===== config.mk =====
export PLATFORM = ihp-sg13g2
export DESIGN_NAME = usermem_io
export DESIGN_NICKNAME = d
export VERILOG_FILES = /design/src/rtl/usermem_io_pkg.sv /design/src/rtl/usermem_io_timer.sv /design/src/rtl/usermem_io.sv
export SDC_FILE = /design/constraint.sdc
export NUM_CORES = 2
export LEC_CHECK = 0
export BUFFER_PORTS_ARGS = -buffer_cell sg13g2_buf_4
export CAP_MARGIN = 5
export CORE_MARGIN = 24
export CORE_UTILIZATION = 60
export CTS_BUF_LIST = sg13g2_buf_8
export CTS_CLUSTER_DIAMETER = 40
export DETAILED_ROUTE_END_ITERATION = 12
export GPL_TIMING_DRIVEN = 1
export HOLD_SLACK_MARGIN = 0.12
export PLACE_DENSITY = 0.8
export SYNTH_ARGS = -nofsm -noshare
export SYNTH_HDL_FRONTEND = slang
export SYNTH_SLANG_ARGS = --single-unit

===== constraint.sdc =====
create_clock -name clk -period 1.9 [get_ports clk]
set_input_delay 0.095 -clock clk [delete_from_list [all_inputs] [get_ports clk]]
set_output_delay 0.095 -clock clk [all_outputs]
set_load 0.05 [all_outputs]

===== src/rtl/usermem_io_pkg.sv =====
// Shared constants for the user-memory responder: I/O register map, CTRL bit
// positions, the timer write-request bundle and the IRQ FSM state encoding.
package usermem_io_pkg;

  localparam logic [7:0] ADDR_CTRL   = 8'hF0;
  localparam logic [7:0] ADDR_RELOAD = 8'hF1;
  localparam logic [7:0] ADDR_COUNT  = 8'hF2;
  localparam logic [7:0] ADDR_STATUS = 8'hF3;
  localparam logic [7:0] ADDR_SWIRQ  = 8'hF4;

  localparam int CTRL_EN     = 0;
  localparam int CTRL_AR     = 1;
  localparam int CTRL_IRQ_EN = 2;

  typedef enum logic [1:0] {
    S_IDLE  = 2'd0,
    S_PULSE = 2'd1,
    S_GAP   = 2'd2
  } irq_state_e;

  // One CPU write decoded into per-register strobes for the timer.
  typedef struct packed {
    logic       ctrl_we;
    logic       reload_we;
    logic       count_we;
    logic       status_we;
    logic [7:0] wdata;
  } tmr_wr_t;

endpackage


===== src/rtl/usermem_io_timer.sv =====
// Memory-mapped down-counter: prescaler, COUNT/RELOAD/CTRL registers and the
// sticky expired flag. Emits a one-cycle expiry pulse on the clock it expires.
module io_timer
  import usermem_io_pkg::*;
#(
  parameter int PRESCALE = 4
) (
  input  logic       clk,
  input  logic       rst_n,
  input  tmr_wr_t    wr_i,
  output logic [2:0] ctrl_o,
  output logic [7:0] reload_o,
  output logic [7:0] count_o,
  output logic       expired_o,
  output logic       expiry_o
);

  localparam int PW = $clog2(PRESCALE) + 1;
  localparam logic [PW-1:0] PSC_LAST = PW'(PRESCALE - 1);

  logic [PW-1:0] psc_q, psc_d;
  logic [2:0]    ctrl_q, ctrl_d;
  logic [7:0]    reload_q, reload_d;
  logic [7:0]    count_q, count_d;
  logic          expired_q, expired_d;
  logic          tick, tick_ok;

  assign tick     = ctrl_q[CTRL_EN] && (psc_q == PSC_LAST);
  // A CPU write to COUNT or CTRL owns the cycle; the colliding tick is lost.
  assign tick_ok  = tick && !wr_i.count_we && !wr_i.ctrl_we;
  assign expiry_o = tick_ok && (count_q == 8'd0);

  always_comb begin
    psc_d     = '0;
    ctrl_d    = ctrl_q;
    reload_d  = reload_q;
    count_d   = count_q;
    expired_d = expired_q;

    if (ctrl_q[CTRL_EN] && (psc_q != PSC_LAST)) psc_d = psc_q + 1'b1;

    if (tick_ok) begin
      if (count_q != 8'd0)      count_d = count_q - 8'd1;
      else if (ctrl_q[CTRL_AR]) count_d = reload_q;
      else                      ctrl_d[CTRL_EN] = 1'b0;
    end

    if (wr_i.ctrl_we)   ctrl_d   = wr_i.wdata[2:0];
    if (wr_i.reload_we) reload_d = wr_i.wdata;
    if (wr_i.count_we)  count_d  = wr_i.wdata;
    if (wr_i.status_we && wr_i.wdata[0]) expired_d = 1'b0;
    // A new expiry beats a clear landing in the same cycle.
    if (expiry_o) expired_d = 1'b1;
  end

  always_ff @(posedge clk or negedge rst_n) begin
    if (!rst_n) begin
      psc_q     <= '0;
      ctrl_q    <= '0;
      reload_q  <= '0;
      count_q   <= '0;
      expired_q <= 1'b0;
    end else begin
      psc_q     <= psc_d;
      ctrl_q    <= ctrl_d;
      reload_q  <= reload_d;
      count_q   <= count_d;
      expired_q <= expired_d;
    end
  end

  assign ctrl_o    = ctrl_q;
  assign reload_o  = reload_q;
  assign count_o   = count_q;
  assign expired_o = expired_q;

endmodule


===== src/rtl/usermem_io.sv =====
// User-memory responder for the control unit: RAM in the low region, a timer
// and interrupt source in the top 16 bytes, and a rate-limited IRQ pulse FSM.
module usermem_io
  import usermem_io_pkg::*;
#(
  parameter int RAM_DEPTH = 240,
  parameter int PRESCALE  = 4,
  parameter int IRQ_GAP   = 3
) (
  input  logic       clk,
  input  logic       reset,
  input  logic [7:0] usermem_address,
  input  logic [7:0] usermem_data_out,
  input  logic       rw,
  output logic [7:0] usermem_data_in,
  output logic       interrupt
);

  localparam logic [8:0] RAM_TOP  = 9'(RAM_DEPTH);
  localparam logic [7:0] GAP_LAST = 8'(IRQ_GAP - 1);

  logic [7:0] mem [0:RAM_DEPTH-1];
  logic       is_ram, swirq_we;
  tmr_wr_t    tw;
  logic [2:0] ctrl;
  logic [7:0] reload, count;
  logic       expired, expiry, irq_event;

  irq_state_e state_q, state_d;
  logic [7:0] gap_q, gap_d;
  logic       pending_q, pending_d;
  logic       irq_q;

  assign is_ram       = {1'b0, usermem_address} < RAM_TOP;
  assign tw.ctrl_we   = rw && (usermem_address == ADDR_CTRL);
  assign tw.reload_we = rw && (usermem_address == ADDR_RELOAD);
  assign tw.count_we  = rw && (usermem_address == ADDR_COUNT);
  assign tw.status_we = rw && (usermem_address == ADDR_STATUS);
  assign tw.wdata     = usermem_data_out;
  assign swirq_we     = rw && (usermem_address == ADDR_SWIRQ);

  always_ff @(posedge clk) begin
    if (rw && is_ram) mem[usermem_address] <= usermem_data_out;
  end

  always_comb begin
    usermem_data_in = 8'h00;
    if (is_ram) usermem_data_in = mem[usermem_address];
    else begin
      case (usermem_address)
        ADDR_CTRL:   usermem_data_in = {5'b0, ctrl};
        ADDR_RELOAD: usermem_data_in = reload;
        ADDR_COUNT:  usermem_data_in = count;
        ADDR_STATUS: usermem_data_in = {7'b0, expired};
        default:     usermem_data_in = 8'h00;
      endcase
    end
  end

  io_timer #(.PRESCALE(PRESCALE)) u_timer (
    .clk       (clk),
    .rst_n     (reset),
    .wr_i      (tw),
    .ctrl_o    (ctrl),
    .reload_o  (reload),
    .count_o   (count),
    .expired_o (expired),
    .expiry_o  (expiry)
  );

  assign irq_event = (expiry && ctrl[CTRL_IRQ_EN]) || swirq_we;

  // Pending absorbs events that land during PULSE/GAP so none are lost; the
  // last GAP cycle may hand straight to PULSE, giving IRQ_GAP idle clocks.
  always_comb begin
    state_d   = state_q;
    gap_d     = gap_q;
    pending_d = pending_q || irq_event;
    case (state_q)
      S_IDLE: begin
        if (pending_d) begin
          state_d   = S_PULSE;
          pending_d = 1'b0;
        end
      end
      S_PULSE: begin
        state_d = S_GAP;
        gap_d   = 8'd0;
      end
      S_GAP: begin
        if (gap_q == GAP_LAST) begin
          if (pending_d) begin
            state_d   = S_PULSE;
            pending_d = 1'b0;
          end else begin
            state_d = S_IDLE;
          end
        end else begin
          gap_d = gap_q + 8'd1;
        end
      end
      default: state_d = S_IDLE;
    endcase
  end

  always_ff @(posedge clk or negedge reset) begin
    if (!reset) begin
      state_q   <= S_IDLE;
      gap_q     <= 8'd0;
      pending_q <= 1'b0;
      irq_q     <= 1'b0;
    end else begin
      state_q   <= state_d;
      gap_q     <= gap_d;
      pending_q <= pending_d;
      irq_q     <= (state_d == S_PULSE);
    end
  end

  assign interrupt = irq_q;

endmodule

Word-level counts from Yosys, hierarchy flattened
Memories as Yosys holds them, arrays and structs flattened.
Index checks and enable logic that the tools add are counted.
{"block": "word_totals", "mem_bits_rw": 1920, "mem_bits_ro": 0, "n_memories": 1, "latch_bits": 0, "out_inout_bits": 9, "regBits": 35}
{"name": "mem", "depth": 240, "width": 8, "read_ports": 1, "rd_clocked_by_memory_dff": 0, "write_ports": 1, "line": "usermem_io.sv:22", "source": "logic [7:0] mem [0:RAM_DEPTH-1];"}
{"block": "op_classes", "reduce_logical": 28, "mul": 0, "bitwise_logic": 0, "n_eq_ne": 14, "n_mux": 23, "shift": 0, "magnitude_cmp": 1, "div": 0, "n_addsub": 3}
{"operator": "$mux W8", "n": 6}
{"operator": "$eq A8 B8 Y1 const B", "n": 5}
{"operator": "$pmux W8 S4", "n": 1}
{"operator": "$pmux W8 S2", "n": 1}
{"operator": "$logic_and A1 B1 Y1", "n": 13}
{"operator": "$mux W1", "n": 10}
{"operator": "$add A8 B1 Y8 const B", "n": 1}
{"operator": "$eq A8 B2 Y1 const B", "n": 1}
{"operator": "$logic_not A8 Y1", "n": 1}
{"operator": "$lt A8 B8 Y1 const B", "n": 1}
{"operator": "$reduce_bool A2 Y1", "n": 4}
{"operator": "$reduce_bool A8 Y1", "n": 1}
{"operator": "$sub A8 B1 Y8 const B", "n": 1}
{"operator": "$pmux W2 S3", "n": 1}
{"operator": "$eq A2 B1 Y1 const B", "n": 2}
{"operator": "$mux W2", "n": 2}
{"operator": "$ne A2 B1 Y1 const B", "n": 2}
{"operator": "$reduce_and A2 Y1", "n": 2}
{"operator": "$add A3 B1 Y3 const B", "n": 1}
{"operator": "$eq A3 B2 Y1 const B", "n": 1}
{"operator": "$mux W3", "n": 1}
{"operator": "$ne A3 B2 Y1 const B", "n": 1}
{"operator": "$reduce_and A3 Y1", "n": 1}
{"operator": "$reduce_bool A3 Y1", "n": 1}
{"operator": "6 further kinds", "n": 8}

Depth between registers and ports, before layout
{"block": "logic_depth", "depth_word": 13, "ltp_mapped": 12, "mapped_depth_nobuf": 8}

Modules after synthesis
A second synthesis with hierarchy kept.
{"block": "hier_totals", "hier_cells": 6272, "area_unflattened_um2": 170159.5}
{"mod": "usermem_io", "area_each_um2": 168094.8, "cells_each": 6164, "instances": 1, "seq_area_each_um2": 94597.4}
{"mod": "io_timer", "area_each_um2": 2064.7, "cells_each": 108, "instances": 1, "seq_area_each_um2": 1126.7}

Worst setup path after synthesis
No wires, ideal clock.
{"block": "synth_path", "path_type": "input to output", "start": "input usermem_address[1]", "end": "output usermem_data_in[3]", "n_path_buf": 4, "t_arrival_ns": 1.476, "required_ns": 1.805, "path_stages": 10, "path_slack_ns": 0.329, "cell_sequence": "buf_8 -> buf_16 -> buf_16 -> buf_16 -> mux4_1 -> a221oi_1 -> nand4_1 -> nor4_2 -> and4_1 -> a22oi_1"}
{"block": "synth_between", "elab_chain_len": 3, "word_cells_on_any_way": 8}
{"item": "start: declaration", "line": "usermem_io.sv:12", "source": "input logic [7:0] usermem_address,"}
{"item": "branches (longest 2 deep; another with $mem_v2 Z240 W8)"}
{"item": "$mux W8 *", "line": "usermem_io.sv:48", "source": "if (is_ram) usermem_data_in = mem[usermem_address];"}
{"item": "end: declaration", "line": "usermem_io.sv:15", "source": "output logic [7:0] usermem_data_in,"}
Every way passes the cells marked *.

Final worst setup path
{"block": "layout_path", "start": "input usermem_address[0]", "end": "output usermem_data_in[3]"}
Same word-level chain as after synthesis.

==> metrics.md <==
| Metric | Value |
|---|---|
| Status | finished, violations left |
| Failing checks | fanout limit, setup timing |
| Die area | about 340,000 um^2 |
| Final #Nets | about 9,400 |
| Initial core utilization | about 60% |
| P_leak | 6260 nW |
| WL final | about 380 mm |
| Clk slew on worst S/H paths | 0.03 ns |
| CP Class | input pin to output port |
| Simple-Gate Fraction of Synth Area | around 3.8% |
| Share of layout cells above drive strength 1 | 15.9% |
| Top achievable clock speed | just under 0.4 GHz |
| RSZ-0062 raised after global routing | yes |
| Number of routed nets with antenna violations | 0 |
| Area grow syn2layout | 21.7% |
| GP Congestion | 0.576 |
| Die height | approximately 580 um |
| Rows | around 140 |
| Htree depth | 6 |
| Critical path fanouts, max | 8 |
| Vias in the first global route | between 60,000 and 70,000 |
| Final WS setup | -0.617 ns |
| Cells after Synth | roughly 6,300 |
| Fin area | between 200,000 and 250,000 um^2 |
| Most common cell on crit path | buf_8 |
| DRC Markers | 0 |
| Seq/Total Area, Yosys | a little under three fifths |
| Compound-Gate Fraction of Synth Area | under 10% |
| Count leader, synth | mux2_1 |
| Io pins | 28 |
| CTS tree | done |
| First drt pass iteration count | 8 |
| Final hold slack | roughly 0.23 ns |
| CP cell instances | buf_4 > buf_8 > buf_16 > buf_8 > buf_8 > buf_1 > buf_1 > mux4_1 > nand3_1 > nand3_1 > buf_4 > nor4_2 > and4_1 > a22oi_1 > buf_4 > buf_8 |
| Initial antenna violation count | 1 |
| Fraction of synthesized area in multiplexers | a little under a third |
| Main synth FF type | dfrbpq_1 |
| Largest net degree at the start of global routing | 17 |
| Vias per inst | approximately 6.3 |
| Core Util, Final | 73.9% |
| Min Tclk post-route | between 2 and 3 ns |
| Synth cell types | 40 |
| DP HPWL | about 290 mm |
| Max-fanout violation count | 1 |
| First-pass GRT wire length | around 540 mm |
| Ant diodes | 0 |
| Root Buffer | buf_8 |
| Leading post-synthesis cells by cell area | dfrbpq_1, mux2_1, mux4_1 |
| Pins over their slew limit | 0 |
| Top Family by Delay on Critical Path | buffers and inverters |
| Max Cap Violations | 0 |
| Yosys top cell area share | 56.5% |
| WP buf/inv | 10 |
| Xor-xnor portion of the synthesized cell area | less than 1% |
| Slowest-stage cell, CP | mux4_1 |
| Largest family of logic cells by synthesized area | multiplexers |
| Tap Cells | 0 |
| Number of synthesis warnings | 1 |
| Hold Path Class | input pin to flip-flop |
| Aggregate global-route resource usage | 14.2% |
| Cts bufs inserted | approximately 460 |
| Crit path DAT | 2.42 ns |
| Final setup fails | 8 |
| Placed cell areas | approximately 190,000 um^2 |
| Cell Area, Synth | between 150,000 and 200,000 um^2 |
| Port Buffer Count | 27 |
| Skew final | about 0.0071 ns |
| DR vias | roughly 60,000 |
| Largest area contributor in the netlist | dfrbpq_1 |
| Kind of start point of the critical path | input pin |
| CORE AREA | between 200,000 and 300,000 um^2 |
| Final Cycle Share | 132% |
| DR WL/cell | between 30 and 40 um |
| Max IR drop VDD | approximately 9.7 mV |
| Mean Syn Cell Area | between 20 and 30 um^2 |
| Maximum root-to-sink buffer count | 4 |
| Worst-Margin Slew | 0.546 ns |
| Final hold violation count | 0 |
| List of most frequent post-synthesis cells | mux2_1, dfrbpq_1, mux4_1 |
| Largest stage delay, worst path | ~0.32 ns |
| Initial drt markers | 3,873 |
| CTS Sinks | around 2,000 |
| Worst Setup End Kind | output port |
| Pwr dens | slightly below 500 nW/um^2 |
| Worst Path Required | roughly 1.8 ns |
| Flop and latch count out of synthesis | 1,954 |
| Die W | approximately 580 um |
| Later-pin clock latency in the skew report | between 0.5 and 0.6 ns |
| Worst slew margin | roughly four fifths |
| Grt ovf | 0 |
==> through the flow <==
stage                     total power, mW  std cells  TNS, ns  setup slack, ns
after detailed placement             65.0       8869   -27.91           -0.655
after CTS                            98.7       9625    -4.48           -0.656
after floorplan                      63.2       8204        0            0.329
after global routing                  101       9625    -5.47           -0.774
final                                99.1       9625    -4.09           -0.617
after global placement               64.9       8868   -20.75           -0.621
==> cell type report <==
type                       count  area (um^2)
clock buffer                 526        12400
inverter                      14         79.8
tie                         1920        13900
multi-input combinational   3530        63800
clock inverter               209         1770
sequential                  1954        95800
fill                       10300        72800
timing repair buffer        1472        18700
==> worst register-to-register path, stage by stage (launching register included) <==
cell,delay (ns)
dfrbpq_1,0.25
nor4_2,0.23
nand4_1,0.41
nor2_2,0.20
or4_1,0.18
o21ai_1,0.09
nor2b_1,0.09
a21oi_1,0.07
==> per-layer routing <==
layer	routed length, um	global-route usage [%]	part of all wire (%)	vias to the layer above
Metal1	-	-	-	29500
Metal2	187000	33.1	49	28800
Metal3	171000	23.4	45	2010
Metal4	19900	0.979	5.2	142
Metal5	1850	0.135	0.49	-
==> power by group <==
| group | switching, mW | internal, mW | total, mW |
|---|---|---|---|
| sequential | 0.724 | 58.3 | 59.0 |
| combinational | 2.80 | 2.99 | 5.79 |
| clock | 13.3 | 21.0 | 34.3 |
==> what timing repair did <==
item                       CTS  global route
hold buffers                11             0
setup buffers               12             0
setup endpoints to repair    8             8
gates resized for setup     44            10
pin swaps                   43            16
hold endpoints to repair   476             0
==> logic make-up (layout without fill, tap and decap cells) <==
| family | after synthesis | count (layout) |
|---|---|---|
| AND/OR/NAND/NOR | 750 | 750 |
| buffers and inverters | 800 | 2221 |
| XOR/XNOR | 1 | 1 |
| multiplexers | 2441 | 2441 |
| flip-flops | 1954 | 1954 |
| AO/OA/AOI/OAI | 338 | 338 |
| other | 1 | 1920 |
==> layout by cell type (no fill, tap or decap), types with 3 or more instances in the layout <==
cell and n:
mux2_1 1961, a22oi_1 103, dlygate4sd3_1 11, or2_1 14
and2_1 36, nand4_1 23, inv_2 83, nor2_1 248
a21oi_1 36, nor2b_1 18, nor4_1 8, a21oi_2 3
inv_4 61, tiehi 1920, o21ai_1 142, nor2_2 10
and3_1 11, nand2_2 3, buf_16 18, buf_8 853
nand2_1 141, and4_1 5, mux2_2 6, buf_4 200
mux4_1 474, nand2b_1 112, nor4_2 10, inv_8 12
nand3_1 84, or4_1 3, a221oi_1 44, dfrbpq_2 22
buf_1 680, dfrbpq_1 1932, buf_2 236, nor3_1 12
inv_1 67, a21o_1 9
==> sequential cells by signal, summed over array words and instances (netlist names) <==
register           count
state_q                2
u_timer.expired_o      1
u_timer.count_o        8
pending_q              1
u_timer.ctrl_o         3
gap_q                  8
mem                 1920
u_timer.psc_q          3
u_timer.reload_o       8
==> path summary, 6_finish.rpt <==
path	start	to	slack (ns)	cells after the start
worst max-delay path	usermem_address[0]	usermem_data_in[3]	-0.62	16
min in group asynchronous	reset	u_timer.reload_o[4]	0.40	3
worst max register to register	u_timer.count_o[0]	u_timer.count_o[3]	0.26	7
max in group asynchronous	reset	gap_q[1]	1.09	3
worst min-delay path	usermem_data_out[1]	mem[166][1]	0.23	3
worst min register to register	mem[28][7]	mem[28][7]	0.29	2
Note: power is estimated with default switching activity, not from simulation.
